<file path="src/rtl/stopwatch_pkg.sv">
// ---------------------------------------------------------------------------
// stopwatch_pkg
// Shared constants and helpers for the stopwatch display path.
//   SEG_*        : active-low segment patterns, bit order {g,f,e,d,c,b,a}
//   IDX_*        : digit-slot index; 0 is the rightmost (Tenths) digit
//   time_digits_t: one frame's worth of BCD digits
//   pick_digit   : selects the digit shown in a given slot
// ---------------------------------------------------------------------------
package stopwatch_pkg;

    localparam logic [6:0] SEG_0     = 7'b1000000;
    localparam logic [6:0] SEG_1     = 7'b1111001;
    localparam logic [6:0] SEG_2     = 7'b0100100;
    localparam logic [6:0] SEG_3     = 7'b0110000;
    localparam logic [6:0] SEG_4     = 7'b0011001;
    localparam logic [6:0] SEG_5     = 7'b0010010;
    localparam logic [6:0] SEG_6     = 7'b0000010;
    localparam logic [6:0] SEG_7     = 7'b1111000;
    localparam logic [6:0] SEG_8     = 7'b0000000;
    localparam logic [6:0] SEG_9     = 7'b0010000;
    localparam logic [6:0] SEG_DASH  = 7'b0111111;
    localparam logic [6:0] SEG_BLANK = 7'b1111111;

    localparam logic [1:0] IDX_TENTHS = 2'd0;
    localparam logic [1:0] IDX_ONES   = 2'd1;
    localparam logic [1:0] IDX_TENS   = 2'd2;
    localparam logic [1:0] IDX_MIN    = 2'd3;

    typedef struct packed {
        logic [3:0] minutes;
        logic [3:0] tens;
        logic [3:0] ones;
        logic [3:0] tenths;
    } time_digits_t;

    function automatic logic [3:0] pick_digit(input time_digits_t t,
                                              input logic [1:0]   idx);
        case (idx)
            IDX_TENTHS: pick_digit = t.tenths;
            IDX_ONES:   pick_digit = t.ones;
            IDX_TENS:   pick_digit = t.tens;
            default:    pick_digit = t.minutes;
        endcase
    endfunction

endpackage

</file>
<file path="src/rtl/bcd_to_seg.sv">
// ---------------------------------------------------------------------------
// bcd_to_seg
// Combinational BCD to seven-segment decoder, active-low outputs.
// Codes 10..15 are not valid BCD and show a dash so a corrupted digit is
// visible on the display instead of a misleading number.
//   i_bcd : 4-bit BCD digit
//   o_seg : segments {g,f,e,d,c,b,a}, active-low
// ---------------------------------------------------------------------------
module bcd_to_seg
    import stopwatch_pkg::*;
(
    input  logic [3:0] i_bcd,
    output logic [6:0] o_seg
);

    always_comb begin
        // NOTE: o_seg is given a value on every path (default arm below);
        // a missing assignment in always_comb would infer a latch.
        case (i_bcd)
            4'd0:    o_seg = SEG_0;
            4'd1:    o_seg = SEG_1;
            4'd2:    o_seg = SEG_2;
            4'd3:    o_seg = SEG_3;
            4'd4:    o_seg = SEG_4;
            4'd5:    o_seg = SEG_5;
            4'd6:    o_seg = SEG_6;
            4'd7:    o_seg = SEG_7;
            4'd8:    o_seg = SEG_8;
            4'd9:    o_seg = SEG_9;
            default: o_seg = SEG_DASH;
        endcase
    end

endmodule

</file>
<file path="src/rtl/stopwatch_display.sv">
// ---------------------------------------------------------------------------
// stopwatch_display
// Drives a 4-digit common-anode multiplexed seven-segment display in M.SS.T
// format from the stopwatch BCD digits.
//   clk, reset        : system clock; synchronous active-high reset
//   Minutes .. Tenths_Seconds : BCD digits from the stopwatch
//   hold              : keep the current snapshot (lap freeze)
//   blank_lz          : blank the Minutes digit when it is zero
//   flash             : blink the whole display
//   an                : anodes, active-low, an[0] = Tenths digit
//   seg               : segments {g,f,e,d,c,b,a}, active-low
//   dp                : decimal point, active-low
// Each digit slot lasts REFRESH_DIV cycles; the cycle after the slot tick
// has every anode off so the previous digit's pattern cannot ghost into
// the next position. The snapshot is taken once per frame, on the tick that
// returns the scan to the Tenths digit, so a frame never mixes two times.
// ---------------------------------------------------------------------------
module stopwatch_display
    import stopwatch_pkg::*;
#(
    parameter int REFRESH_DIV  = 100000,
    parameter int BLINK_FRAMES = 125
) (
    input  logic       clk,
    input  logic       reset,
    input  logic [3:0] Minutes,
    input  logic [3:0] Tens_Seconds,
    input  logic [3:0] Ones_Seconds,
    input  logic [3:0] Tenths_Seconds,
    input  logic       hold,
    input  logic       blank_lz,
    input  logic       flash,
    output logic [3:0] an,
    output logic [6:0] seg,
    output logic       dp
);

    localparam int CNT_W = $clog2(REFRESH_DIV);
    localparam int FRM_W = (BLINK_FRAMES > 1) ? $clog2(BLINK_FRAMES) : 1;
    localparam logic [CNT_W-1:0] CNT_LAST = CNT_W'(REFRESH_DIV - 1);
    localparam logic [FRM_W-1:0] FRM_LAST = FRM_W'(BLINK_FRAMES - 1);

    logic [CNT_W-1:0] r_cnt;
    logic [1:0]       r_idx;
    time_digits_t     r_snap;
    logic [FRM_W-1:0] r_frame;
    logic             r_dark;
    logic             r_armed;   // a snapshot has been taken since reset
    logic [3:0]       r_an;
    logic [6:0]       r_seg;
    logic             r_dp;

    logic             w_tick;
    logic             w_wrap;
    logic             w_lit;
    logic             w_blank;
    logic [3:0]       w_digit;
    logic [6:0]       w_dec_seg;
    logic [3:0]       w_an_next;
    logic [6:0]       w_seg_next;
    logic             w_dp_next;

    assign w_tick = (r_cnt == CNT_LAST);
    assign w_wrap = w_tick && (r_idx == IDX_MIN);

    // ------------------------------------------------------------------
    // Scan counter, digit index, snapshot and blink state
    // ------------------------------------------------------------------
    // NOTE: state is updated with non-blocking assignments so every
    // register samples the pre-edge values; reset is synchronous here,
    // so it is just the highest-priority branch inside the clocked block.
    always_ff @(posedge clk) begin
        if (reset) begin
            r_cnt   <= '0;
            r_idx   <= IDX_MIN;
            r_snap  <= '0;
            r_frame <= '0;
            r_dark  <= 1'b0;
            r_armed <= 1'b0;
        end else begin
            r_cnt <= w_tick ? '0 : r_cnt + CNT_W'(1);

            if (w_tick) begin
                r_idx <= r_idx + 2'd1;
            end

            if (w_wrap) begin
                r_armed <= 1'b1;
                if (!hold) begin
                    r_snap <= '{minutes: Minutes, tens: Tens_Seconds,
                                ones: Ones_Seconds, tenths: Tenths_Seconds};
                end
            end

            // Blink phase only runs while flash is requested; dropping
            // flash returns to the visible phase with a fresh count.
            if (!flash) begin
                r_frame <= '0;
                r_dark  <= 1'b0;
            end else if (w_wrap) begin
                if (r_frame == FRM_LAST) begin
                    r_frame <= '0;
                    r_dark  <= ~r_dark;
                end else begin
                    r_frame <= r_frame + FRM_W'(1);
                end
            end
        end
    end

    // ------------------------------------------------------------------
    // Digit selection and decode
    // ------------------------------------------------------------------
    assign w_digit = pick_digit(r_snap, r_idx);

    bcd_to_seg u_dec (
        .i_bcd (w_digit),
        .o_seg (w_dec_seg)
    );

    // The tick cycle produces the dead cycle: the index is about to move,
    // so the anodes are kept off for the following cycle.
    assign w_lit   = r_armed && !w_tick && !r_dark;
    assign w_blank = blank_lz && (r_idx == IDX_MIN) && (r_snap.minutes == 4'd0);

    always_comb begin
        w_an_next  = 4'b1111;
        w_seg_next = SEG_BLANK;
        w_dp_next  = 1'b1;
        if (w_lit) begin
            w_an_next = ~(4'b0001 << r_idx);
            if (!w_blank) begin
                w_seg_next = w_dec_seg;
                // Points sit after the minutes and after the seconds.
                w_dp_next  = !((r_idx == IDX_MIN) || (r_idx == IDX_ONES));
            end
        end
    end

    // ------------------------------------------------------------------
    // Output registers
    // ------------------------------------------------------------------
    always_ff @(posedge clk) begin
        if (reset) begin
            r_an  <= 4'b1111;
            r_seg <= SEG_BLANK;
            r_dp  <= 1'b1;
        end else begin
            r_an  <= w_an_next;
            r_seg <= w_seg_next;
            r_dp  <= w_dp_next;
        end
    end

    assign an  = r_an;
    assign seg = r_seg;
    assign dp  = r_dp;

endmodule

</file>
<file path="config.mk">
export PLATFORM = asap7
export DESIGN_NAME = stopwatch_display
export DESIGN_NICKNAME = d
export VERILOG_FILES = /design/src/rtl/stopwatch_pkg.sv /design/src/rtl/bcd_to_seg.sv /design/src/rtl/stopwatch_display.sv
export SDC_FILE = /design/constraint.sdc
export NUM_CORES = 1
export LEC_CHECK = 0
export BUFFER_PORTS_ARGS = -buffer_cell BUFx2_ASAP7_75t_R
export CAP_MARGIN = 30
export CORE_ASPECT_RATIO = 1.1
export CORE_MARGIN = 1
export CORE_UTILIZATION = 50
export CORNER = WC
export DETAILED_ROUTE_END_ITERATION = 8
export GPL_TIMING_DRIVEN = 1
export PLACE_DENSITY = 0.71
export SETUP_SLACK_MARGIN = 40.0
export SYNTH_ARGS = -nofsm -noshare
export SYNTH_HDL_FRONTEND = slang
export SYNTH_SLANG_ARGS = --single-unit
</file>
<file path="constraint.sdc">
# times in ps, capacitances in fF
create_clock -name clk -period 750 [get_ports clk]
set_input_delay 112.5 -clock clk [delete_from_list [all_inputs] [get_ports clk]]
set_output_delay 112.5 -clock clk [all_outputs]
set_load 2 [all_outputs]
</file>
* Word level (Yosys, flattened, before mapping)
Memory sizes are Yosys's and may differ from the RTL's. A register that Yosys moved wholly into a read port is not among the register bits. Cells that the tools add are included.
Cells by class: add/sub/neg operators 3, shift operators 1, reductions and logical operators 17, muxes and demuxes 2, equal/unequal tests 5, bitwise gates (word level) 5
Operator list (count):
- 17-bit by 1-bit adder with 17-bit output, second input constant | 1
- 17-bit == test, second input constant | 1
- 4-bit one-hot mux with 3 select lines | 1
- 7-bit by 1-bit adder with 7-bit output, second input constant | 1
- 7-bit == test, second input constant | 1
- 7-bit 2-to-1 mux | 1
- 2-bit OR reduction | 3
- 1-bit logical AND | 5
- 2-bit == test, second input constant | 2
- 4-bit logical NOT | 1
- 1-bit NOT | 4
- 4-bit NOT | 1
- 2-bit AND reduction | 2
- 1-bit by 2-bit << shifter with 4-bit output, first input constant | 1
- 1-bit logical NOT | 3
- 3-bit OR reduction | 1
- 2-bit by 1-bit adder with 2-bit output, second input constant | 1
- 2-bit by 1-bit == test with 1-bit output, second input constant | 1
- 2-bit logical NOT | 1
- 1-bit logical OR | 1
Storage, ports and cells: flip-flop bits (word level) 49, bits in read-only memories 112, output and inout bits 12, word-level logic and storage cells 45, input port bits 21, memories 1
Memory list:
- (name not given) | depth 16, width 7, rd ports 1, clocked after memory_dff 1, write ports 0, line bcd_to_seg.sv:19 | case (i_bcd)

* Depth between registers and ports, before layout
Gate-level depths: netlist of run 1.
depth after elaboration 6, mapped depth 9, mapped depth without buffers 5

* Cells and area by module
From an unflattened synthesis of run 1, not the netlist that was laid out.
Unflattened totals: cell total of the unflattened synthesis 355, area total of the unflattened synthesis 43.857 um2
By module, submodules not included:
- stopwatch_display | instances 1, area an instance 41.407 um2, sequential area each 16.330 um2, cells an instance 328
- bcd_to_seg | instances 1, area an instance 2.449 um2, sequential area each 0.000 um2, cells an instance 27

* Worst setup path before layout of run 1
OpenSTA, ideal clock, no wires.
path kind register to register, start point register r_cnt[0], end point register r_snap[2] (netlist name), period minus slack after synthesis 545.8 ps, data required time 723.2 ps, cell stages (with the launch flop) 10, buffers on the path 4, path slack 204.2 ps, arrival 518.9 ps, path through DFFHQNx1 -> OR5x1 -> BUFx3 -> OR5x1 -> BUFx3 -> OR4x2 -> BUFx6f -> NAND2x1 -> OA211x2 -> BUFx6f
On the way: word-level cells in the longest chain between the ends 3
Ends and longest elaborated chain:
- from (decl) | line stopwatch_display.sv:43 | logic [CNT_W-1:0] r_cnt;
- from (signal assigned) | line stopwatch_display.sv:81 | r_cnt <= w_tick ? '0 : r_cnt + CNT_W'(1);
- 17-bit == test | line stopwatch_display.sv:63 | assign w_tick = (r_cnt == CNT_LAST);
- 1-bit logical AND | line stopwatch_display.sv:64 | assign w_wrap = w_tick && (r_idx == IDX_MIN);
- 2-bit AND reduction (no line)
- to (signal assigned) | line stopwatch_display.sv:90 | r_snap <= '{minutes: Minutes, tens: Tens_Seconds,
- to (decl) | line stopwatch_display.sv:45 | time_digits_t r_snap;
No other way between the ends. A chain may end at the register's enable or synchronous reset.

* Final worst setup path of run 1
start point register r_cnt[0], end point register r_snap[0] (netlist name)
The elaborated chain is that of the path after synthesis.

==> results of run 1 <==
-- worst min-delay path by stage --
| stage | slack (ps) | depth (start not counted) | startpoint | to |
|---|---|---|---|---|
| 3_3_place_gp | 75 | 1 | r_frame[6]$_SDFFE_PP0P_ | r_frame[6]$_SDFFE_PP0P_ |
| 3_5_place_dp | 77 | 1 | r_frame[6]$_SDFFE_PP0P_ | r_frame[6]$_SDFFE_PP0P_ |
| 4_1_cts | 26 | 2 | reset | r_armed$_SDFFE_PP0P_ |
| 6_report | 29 | 2 | reset | r_armed$_SDFFE_PP0P_ |
| 2_1_floorplan | 73 | 1 | r_frame[6]$_SDFFE_PP0P_ | r_frame[6]$_SDFFE_PP0P_ |
| 5_1_grt | 22 | 2 | reset | r_armed$_SDFFE_PP0P_ |
-- cell families after synthesis --
logic type / count (synthesis)
buffers and inverters: 63
and+or+nand+nor: 110
DFF: 56
AOI/OAI and AO/OA: 58
xor gates and xnor gates: 11
adders and majority gates: 1
-- cell usage in the layout, fill, tap and decap left out --
cell,n
AND2x2,12
AND3x1,14
AND4x1,2
AND5x1,1
AO211x2,2
AO21x1,11
AOI21x1,4
BUFx2,38
BUFx4f,1
DFFHQNx1,56
INVx1,31
INVx3,1
INVx5,1
MAJx2,1
NAND2x1,32
NOR2x1,6
OA211x2,24
OA21x2,2
OAI21x1,14
OAI22x1,1
OR2x2,15
OR3x1,13
OR4x1,6
OR4x2,1
OR5x1,8
XNOR2x2,5
XOR2x2,6
-- where the power goes --
part / switching [W] / internal [W]
combinational: 0.00000156 / 0.00000195
clock: 0.0000220 / 0.00000863
sequential: 0.000000372 / 0.0000696
total: 0.0000240 / 0.0000801
-- sequential cells by signal, summed over array words and instances, names as in the netlist --
signal / flops
r_cnt: 17
r_snap: 16
r_frame: 7
seg: 7
an: 4
r_idx: 2
dp: 1
r_armed: 1
r_dark: 1
-- layout make-up --
class	count	area share (%)
clock buffers	6	1.16
clock inverters	2	0.423
inverters	31	3.28
multi-input cells	180	45.0
flip-flops and latches	56	39.5
well taps	68	4.80
repair buffers	33	5.82
-- metrics by stage --
| stage | power, W | util [%] |
|---|---|---|
| floorplan | 0.0000753 | - |
| global placement | 0.0000769 | 52.6 |
| detailed placement | 0.0000769 | 52.6 |
| CTS | 0.000105 | 53.5 |
| global route | 0.000107 | 53.5 |
| finish | 0.000105 | 53.5 |
-- cell usage after synthesis --
cell type	count	area [um^2]
BUFx3	14	1.22
NAND2x1	32	2.80
OR5x1	8	0.933
AO211x2	2	0.467
BUFx6f	8	1.17
AND3x1	14	1.22
OAI21x1	14	1.63
AND4x1	2	0.204
MAJx2	1	0.131
XOR2x2	6	0.962
AOI21x1	4	0.467
AND2x2	12	1.05
OR4x1	6	0.612
BUFx2	10	0.729
OAI22x1	1	0.146
AO21x1	11	0.962
OR3x1	13	1.14
NOR2x1	6	0.525
INVx1	31	1.36
DFFHQNx1	56	16.3
OA211x2	24	2.80
OR4x2	1	0.117
AND5x1	1	0.117
XNOR2x2	5	0.802
OR2x2	15	1.31
OA21x2	2	0.204
-- layer usage --
metal  wire length [um]  global-route usage, %  vias up
M1                    -                      -     1007
M2                  233                   12.8     1248
M5                   18                   2.31        0
M3                  266                   11.9       71
M6                    0                      0        0
M7                    0                      0        -
M4                   31                   1.87       22
==> flow_summary.yaml, run 1 <==
outcome:
  status: "finished clean"
setup_path:
  critPathKind: "flop to flop"
  critPathCapture: "r_snap[0]$_SDFFE_PP0P_"
  cp.buffers_inverters: 0
  r2r_end: "r_snap[0]$_SDFFE_PP0P_"
  crit_chain: "OR5x1, OR5x1, OR4x2, NAND2x1, OA211x2"
  start_kind: "flop"
  slowest_stage: "OR4x2"
  worst_setup_path_end_kind: "flop"
  crit_start: "r_cnt[0]$_SDFF_PP0_"
  cp.depth: 5
  crit_arrival_ps: 664
  path_common_cell: "OR5x1"
  critPathRequiredTime_ps: 817
  crit_fanout: 32
  critical-path-max-stage-delay_ps: 153
  r2r_setup_slack_ps: 152
  r2r_cells: 5
  rr_startpoint: "r_cnt[0]$_SDFF_PP0_"
  cp_top_family: "simple AND/OR/NAND/NOR gates"
clock_network:
  cts_tree: "built"
  cts-root-buf: "BUFx2"
  postCtsSetupBuffers: 0
  cts_hold_buf: 0
  cts_max_path_buffers: 2
  clock_latency_ps: 90
  clkTransAtPathRegs_ps: 80
  cts_buffers: 5
  cts_resized: 0
  cts-htree-levels: 2
  cts_sinks: 56
grt:
  grt_overflow: 0
  grt_use_total_pct: 5.91
  grt_pass1_wl_um: 930
  grt_pass1_vias: 2251
  grt_max_degree: 33
drt:
  initialDrtViolationCount: 62
  wl_per_cell_um: 1.46
  drc: 0
  vias: 2348
  drtPass1Iterations: 3
  via_per_inst: 6.24
  final_antenna_net_count: 0
  routed_wl_um: 549
yosys:
  syn_inst: 299
  ys_seq_elements: 56
  syn_avg_cell_area_um2: 0.132
  synthesis.nets: 320
  synthAdderAreaFrac_pct: 0.333
  synth_compound_area_share_pct: 16.9
  yosysUniqueCellTypes: 26
  yosys_warnings: 1
  synth_comb_area_leader: "simple AND/OR/NAND/NOR gates"
  synth-simple-area-share_pct: 25.5
  yosysSeqAreaShare_pct: 41.4
  synth_xor_area_share_pct: 4.48
  netlist_area_um2: 39.4
placed_design:
  place_area_um2: 40.7
  io_buffers: 32
  dpl_worst_slack_ps: 171
  dp_hpwl_um: 418
  finalWeightedCongestion: 0.511
  place_inst: 368
final_layout:
  register_area_um2: 16.3
  fillCellCount: 422
  n_antenna_cell: 0
  multi_input_area_um2: 18.6
  final_layout_size_suffix_gt1_share_pct: 35.4
  fin_area_um2: 41.3
  nNetsFinal: 328
  instances_no_fill: 376
  syn2layout_area_growth_pct: 4.88
timing:
  tightestPinTransition_ps: 198
  rsz0062_at_grt: "false"
  drv_slew: 0
  fin_ws_ps: 152
  min_period_over_period_pct: 79.7
  hold_violations: 0
  finalSetupTns_ps: 0
  skew_ps: 10.9
  layout_min_cycle_time_ps: 598
  clock.fmax_ghz: 1.67
  hold_slack_ps: 28.7
  setup_violations: 0
  slew_headroom_pct: 38.0
power:
  power_density_nw_per_um2: 2530
  p_leak_nw: 543
  max-vdd-ir-drop_v: 0.000906
floorplan:
  coreArea_um2: 77.3
  rows: 34
  die_area_um2: 118
  start_util_pct: 51.0
  io_pins: 33
  die_y_um: 11.3
  die_w_um: 10.5
flow_run:
  cap_violations: 0
min_path:
  hp-class: "primary input to flop"
(Power assumes the default switching activity.)
==> run 2, diff against run 1 <==
--- a/config.mk
+++ b/config.mk
@@ -5,6 +5,7 @@
 export SDC_FILE = /design/constraint.sdc
 export NUM_CORES = 1
 export LEC_CHECK = 0
+export ABC_AREA = 1
 export BUFFER_PORTS_ARGS = -buffer_cell BUFx2_ASAP7_75t_R
 export CAP_MARGIN = 30
 export CORE_ASPECT_RATIO = 1.1
==> constraint.sdc (replaced) <==
# times in ps, capacitances in fF
create_clock -name clk -period 565 [get_ports clk]
set_input_delay 84.75 -clock clk [delete_from_list [all_inputs] [get_ports clk]]
set_output_delay 84.75 -clock clk [all_outputs]
set_load 2 [all_outputs]
==> flow_summary.yaml, run 2 <==
placed_design:
  dp_hpwl_um: 518
  place_inst: 483
  io_buffers: 32
  finalWeightedCongestion: 0.520
yosys:
  yosys-top-cells-area: "DFFHQNx1 (35%), NAND2x1 (12%), NOR2x1 (12%), AOI21x1 (6.0%), OAI21x1 (6.0%)"
  yosysUniqueCellTypes: 31
  synth-simple-area-share_pct: 39.2
  synth_comb_area_leader: "simple AND/OR/NAND/NOR gates"
  netlist_top_cells_count: "NAND2x1 (65), NOR2x1 (63), DFFHQNx1 (56)"
  synth_xor_area_share_pct: 2.07
  synth_most_common_cell: "NAND2x1"
  ys_seq_elements: 56
  syn_avg_cell_area_um2: 0.122
  synthAdderAreaFrac_pct: 0
  yosys.area.top_type: "DFFHQNx1"
  syn_inst: 379
  synthArstFlopShare_pct: 0
  netlist_area_um2: 46.4
  synthFlopType: "DFFHQNx1"
  synthesis.nets: 400
  yosys_warnings: 1
  synth_compound_area_share_pct: 15.5
  synth.top_cell.area_share_pct: 35.2
  yosysSeqAreaShare_pct: 35.2
power:
  max-vdd-ir-drop_v: 0.000965
  power_density_nw_per_um2: 2740
  p_leak_nw: 641
drt:
  drc: 0
  via_per_inst: 5.80
  initialDrtViolationCount: 56
  drtPass1Iterations: 4
  wl_per_cell_um: 1.34
  routed_wl_um: 659
  vias: 2861
  final_antenna_net_count: 0
floorplan:
  rows: 37
  die_y_um: 12.1
  coreArea_um2: 91.2
  io_pins: 33
  start_util_pct: 50.9
  die_w_um: 11.2
  die_area_um2: 135
min_path:
  holdPathEnd: "r_snap[10]$_SDFFE_PP0P_"
  hp-class: "primary input to flop"
  worstHoldStart: "Tens_Seconds[2]"
  worstHoldPathCells: 3
timing:
  drv_slew: 0
  layout_min_cycle_time_ps: 472
  skew_ps: 11.2
  min_period_over_period_pct: 83.5
  hold_violations: 0
  setup_violations: 0
  finalSetupTns_ps: 0
  tightestPinTransition_ps: 175
  clock.fmax_ghz: 2.12
  slew_headroom_pct: 45.3
  rsz0062_at_grt: "false"
final_layout:
  largest-register: "r_cnt"
  final_common_cell: "NAND2x1"
  instances_no_fill: 493
  final_util_pct: 56.0
  reg_top3: "r_cnt (17), r_snap (16)"
  fillCellCount: 509
  nNetsFinal: 439
  mostFrequentLayoutCells: "NAND2x1 (65), NOR2x1 (63), DFFHQNx1 (55)"
  largest_reg_flops: 17
  final_layout_size_suffix_gt1_share_pct: 22.2
  syn2layout_area_growth_pct: 10.1
  n_antenna_cell: 0
grt:
  grt_use_total_pct: 6.47
  grt_pass1_vias: 2804
  grt_pass1_wl_um: 1170
  grt_max_degree: 20
  grt_overflow: 0
setup_path:
  rr_startpoint: "r_cnt[16]$_SDFF_PP0_"
  crit_fanout: 9
  critPathRequiredTime_ps: 637
  r2r_cells: 9
  r2r_end: "seg[0]$_SDFF_PP1_"
  critPathKind: "flop to flop"
  worst_setup_path_end_kind: "flop"
  crit_arrival_ps: 543
  r2r_setup_slack_ps: 93
  start_kind: "flop"
clock_network:
  clock_latency_ps: 93
  clkTransAtPathRegs_ps: 81
  cts_sinks: 56
  cts_max_path_buffers: 2
  cts-htree-levels: 2
  cts_tree: "built"
  cts_buffers: 5
  cts-root-buf: "BUFx2"
outcome:
  status: "finished clean"
flow_run:
  cap_violations: 0
run 2: cell types whose count changed after synthesis, sizes merged, moves of 4 or more:
cell and delta:
NAND2 +36, NAND3 +14, XNOR2 -4, OR2 -11, OR4 -7, OAI21 +10, NOR2 +59, OA211 -24
INV +25, OA21 +4, AOI21 +20, OR5 -8, BUF -22, OR3 -9
run 2: repair_timing:
item	CTS	global route
hold buffers	1	1
resized for setup	0	1
endpoints found under the hold margin	1	1
setup endpoints to repair	0	5
setup buffers	0	0
run 2: worst max path at each step:
stage,from,end,slack (ps),depth (start not counted)
3_5_place_dp,r_idx[0]$_SDFFE_PP1P_,seg[1]$_SDFF_PP1_,68,9
6_report,r_cnt[16]$_SDFF_PP0_,seg[0]$_SDFF_PP1_,93,9
4_1_cts,r_idx[0]$_SDFFE_PP1P_,seg[1]$_SDFF_PP1_,50,9
5_1_grt,r_cnt[16]$_SDFF_PP0_,seg[0]$_SDFF_PP1_,65,9
3_3_place_gp,r_idx[0]$_SDFFE_PP1P_,seg[1]$_SDFF_PP1_,81,9
2_1_floorplan,r_idx[1]$_SDFFE_PP1P_,seg[2]$_SDFF_PP1_,154,10
run 2: cells by family after synthesis:
| kind of cell | Yosys count |
|---|---|
| compound gates | 64 |
| flops | 56 |
| simple gates | 187 |
| xor+xnor | 6 |
| buf+inv | 66 |
run 2: per-stage QoR:
step | instance area [um^2] | total power (W) | setup WS (ps) | hold WS, ps
final | 51.1 | 0.000140 | 93.3 | 9.49
after global placement | 50.3 | 0.000103 | 81.0 | 81.2
after global routing | 51.1 | 0.000144 | 64.8 | 0.615
after detailed placement | 50.3 | 0.000103 | 68.0 | 82.1
after floorplan | 46.4 | 0.000101 | 154 | 76.1
after CTS | 51.0 | 0.000141 | 50.0 | 6.24
run 2: power breakdown:
group / switching, W / leakage [nW] / internal (W)
logic: 0.00000393 / 479 / 0.00000258
clock network: 0.0000297 / 8.84 / 0.0000104
registers: 0.000000401 / 154 / 0.0000922
run 2: layout make-up:
type	instances	area, um^2	area share (%)
clock buffers	6	0.437	0.856
well taps	74	2.16	4.22
inverters	56	2.55	5.00
flip-flops and latches	56	16.3	32.0
clock inverters	2	0.190	0.371
multi-input cells	257	26.3	51.6
repair buffers	42	3.06	5.99
run 2: layer usage:
layer / vias to the layer above / GRT usage, % / wire [um]
M4: 24 / 2.23 / 46
M3: 92 / 12.5 / 307
M7: - / 0 / 0
M1: 1250 / - / -
M6: 0 / 0 / 0
M5: 0 / 2.30 / 21
M2: 1495 / 14.6 / 283
run 2: critical path, stage by stage (launching register included):
cell and delay (ps):
DFFHQNx1 114, INVx1 45, NAND2x1 24, NOR2x1 20, NAND2x1 22, INVx1 36
AOI21x1 64, NAND3x1 58, INVx1 41, NAND2x1 27
==> run 3, diff against run 2 <==
==> constraint.sdc (replaced) <==
# times in ps, capacitances in fF
create_clock -name clk -period 450 [get_ports clk]
set_input_delay 67.5 -clock clk [delete_from_list [all_inputs] [get_ports clk]]
set_output_delay 67.5 -clock clk [all_outputs]
set_load 2 [all_outputs]
==> flow_summary.yaml, run 3 (synthesized netlist as in run 2, its figures left out) <==
placed_design:
  place_area_um2: 51.6
  finalWeightedCongestion: 0.506
  place_inst: 499
  io_buffers: 32
  dp_hpwl_um: 536
final_layout:
  largest-register: "r_cnt"
  nNetsFinal: 500
  syn2layout_area_growth_pct: 21.4
  final_layout_size_suffix_gt1_share_pct: 33.5
  instances_no_fill: 554
  largest_reg_flops: 17
  fin_area_um2: 56.3
  reg_top3: "r_cnt (17), r_snap (16)"
  n_antenna_cell: 0
  final_common_cell: "BUFx2"
  fillCellCount: 515
  mostFrequentLayoutCells: "BUFx2 (93), NAND2x1 (64), NOR2x1 (61)"
power:
  max-vdd-ir-drop_v: 0.00159
  clockPowerShare_pct: 28.6
  comb_power_share_pct: 6.6
  finalPower_w: 0.000179
  p_leak_nw: 770
  switching_share_pct: 24.7
  power_frac_seq_pct: 64.8
  internal_power_w: 0.000134
  power_density_nw_per_um2: 3180
  power.switching_w: 0.0000443
setup_path:
  r2r_end: "seg[0]$_SDFF_PP1_"
  path_common_cell: "NOR2x1"
  rr_startpoint: "r_idx[1]$_SDFFE_PP1P_"
  start_kind: "flop"
  slowest_stage: "DFFHQNx1"
  r2r_cells: 9
  critPathRequiredTime_ps: 520
  crit_chain: "BUFx6f, NAND2x2, NOR2x1, NOR2x1, AOI21x1, BUFx2, OAI21x1, XOR2x2, NAND2x1"
  critical-path-max-stage-delay_ps: 112
  critPathKind: "flop to flop"
  crit_fanout: 6
  worst_setup_path_end_kind: "flop"
  r2r_setup_slack_ps: 35
  crit_arrival_ps: 485
floorplan:
  io_pins: 33
  coreArea_um2: 91.2
  die_w_um: 11.2
  die_area_um2: 135
  rows: 37
  die_y_um: 12.1
  start_util_pct: 50.9
clock_network:
  clock_latency_ps: 93
  cts_max_path_buffers: 2
  cts_sinks: 56
  cts_tree: "built"
  cts-htree-levels: 2
  cts_buffers: 5
  cts-root-buf: "BUFx2"
  clkTransAtPathRegs_ps: 84
timing:
  skew_ps: 10.9
  layout_min_cycle_time_ps: 415
  hold_violations: 0
  clock.fmax_ghz: 2.41
  slew_headroom_pct: 49.6
  rsz0062_at_grt: "true"
  drv_slew: 0
  min_period_over_period_pct: 92.2
  tightestPinTransition_ps: 161
  setup_violations: 0
drt:
  wirelength_m2_um: 308
  initialDrtViolationCount: 36
  wl_m3_um: 336
  final_antenna_net_count: 0
  m4_length_um: 39
  via_per_inst: 5.51
  drtPass1Iterations: 2
  highest_layer: "M5"
  routed_wl_um: 706
  drc: 0
  vias: 3054
  wl_per_cell_um: 1.27
min_path:
  worstHoldPathCells: 4
  worstHoldStart: "hold"
  hp-class: "primary input to flop"
  holdPathEnd: "r_snap[0]$_SDFFE_PP0P_"
outcome:
  status: "finished clean"
grt:
  grt_max_degree: 19
  grt_pass1_wl_um: 1210
  grt_use_total_pct: 6.72
  grt_pass1_vias: 2935
  grt_overflow: 0
flow_run:
  cap_violations: 0
## run 3: cell types whose count changed in the layout (fill, tap and decap cells not counted), sizes merged
cell	change
BUF	+61
## run 3: through the flow
stage               setup TNS [ps]  setup WS, ps  hold slack (ps)  utilization, %
floorplan                        0          41.9             58.8               -
global placement                 0          8.89             81.3            56.6
detailed placement           -10.9         -2.50             82.0            56.6
CTS                              0          33.5             1.71            60.3
global route                     0          24.2             8.24            61.8
finish                           0          35.1             13.3            61.8
## run 3: worst max path at each step
stage	startpoint	to	slack, ps
3_3_place_gp	r_idx[1]$_SDFFE_PP1P_	seg[4]$_SDFF_PP1_	9
4_1_cts	r_idx[1]$_SDFFE_PP1P_	seg[4]$_SDFF_PP1_	33
6_report	r_idx[1]$_SDFFE_PP1P_	seg[0]$_SDFF_PP1_	35
3_5_place_dp	r_idx[1]$_SDFFE_PP1P_	seg[4]$_SDFF_PP1_	-2
2_1_floorplan	r_idx[1]$_SDFFE_PP1P_	seg[2]$_SDFF_PP1_	42
5_1_grt	r_idx[1]$_SDFFE_PP1P_	seg[2]$_SDFF_PP1_	24
## run 3: power groups by stage
stage	sequential, W	combinational (W)	clock [W]
after floorplan	0.000121	0.00000523	0
after global placement	0.000121	0.00000860	0
after detailed placement	0.000121	0.00000860	0
after CTS	0.000116	0.0000116	0.0000524
after global routing	0.000117	0.0000124	0.0000556
final	0.000116	0.0000119	0.0000512
## run 3: area by class of cell
| type | instances | area [um^2] | share of cell area [%] |
|---|---|---|---|
| clock buffers | 6 | 0.437 | 0.776 |
| clock inverters | 2 | 0.190 | 0.336 |
| inverters | 56 | 2.61 | 4.63 |
| multi-input cells | 257 | 26.6 | 47.2 |
| flip-flops and latches | 56 | 16.3 | 29.0 |
| well taps | 74 | 2.16 | 3.83 |
| repair buffers | 103 | 8.03 | 14.3 |
## run 3: timing repair
| item | in CTS | in global routing |
|---|---|---|
| setup endpoints to repair | 40 | 49 |
| setup buffers | 15 | 14 |
| gates resized for setup | 7 | 9 |
| endpoints found under the hold margin | 17 | 1 |
| pin swaps | 6 | 15 |
| hold buffers | 17 | 1 |
## run 3: layer usage
metal  vias up  track usage [%]
M7           -                0
M6           0                0
M5           0             2.00
M4          18             2.32
M3          82             13.1
M2        1582             15.4
M1        1372                -
## run 3: worst max-delay path, delay by kind of cell (launching register included)
| family | cells | cell delay [ps] |
|---|---|---|
| buffers and inverters | 2 | 87 |
| XOR/XNOR | 1 | 47 |
| AND/OR/NAND/NOR | 4 | 89 |
| flip-flops | 1 | 112 |
| AO/OA/AOI/OAI | 2 | 56 |
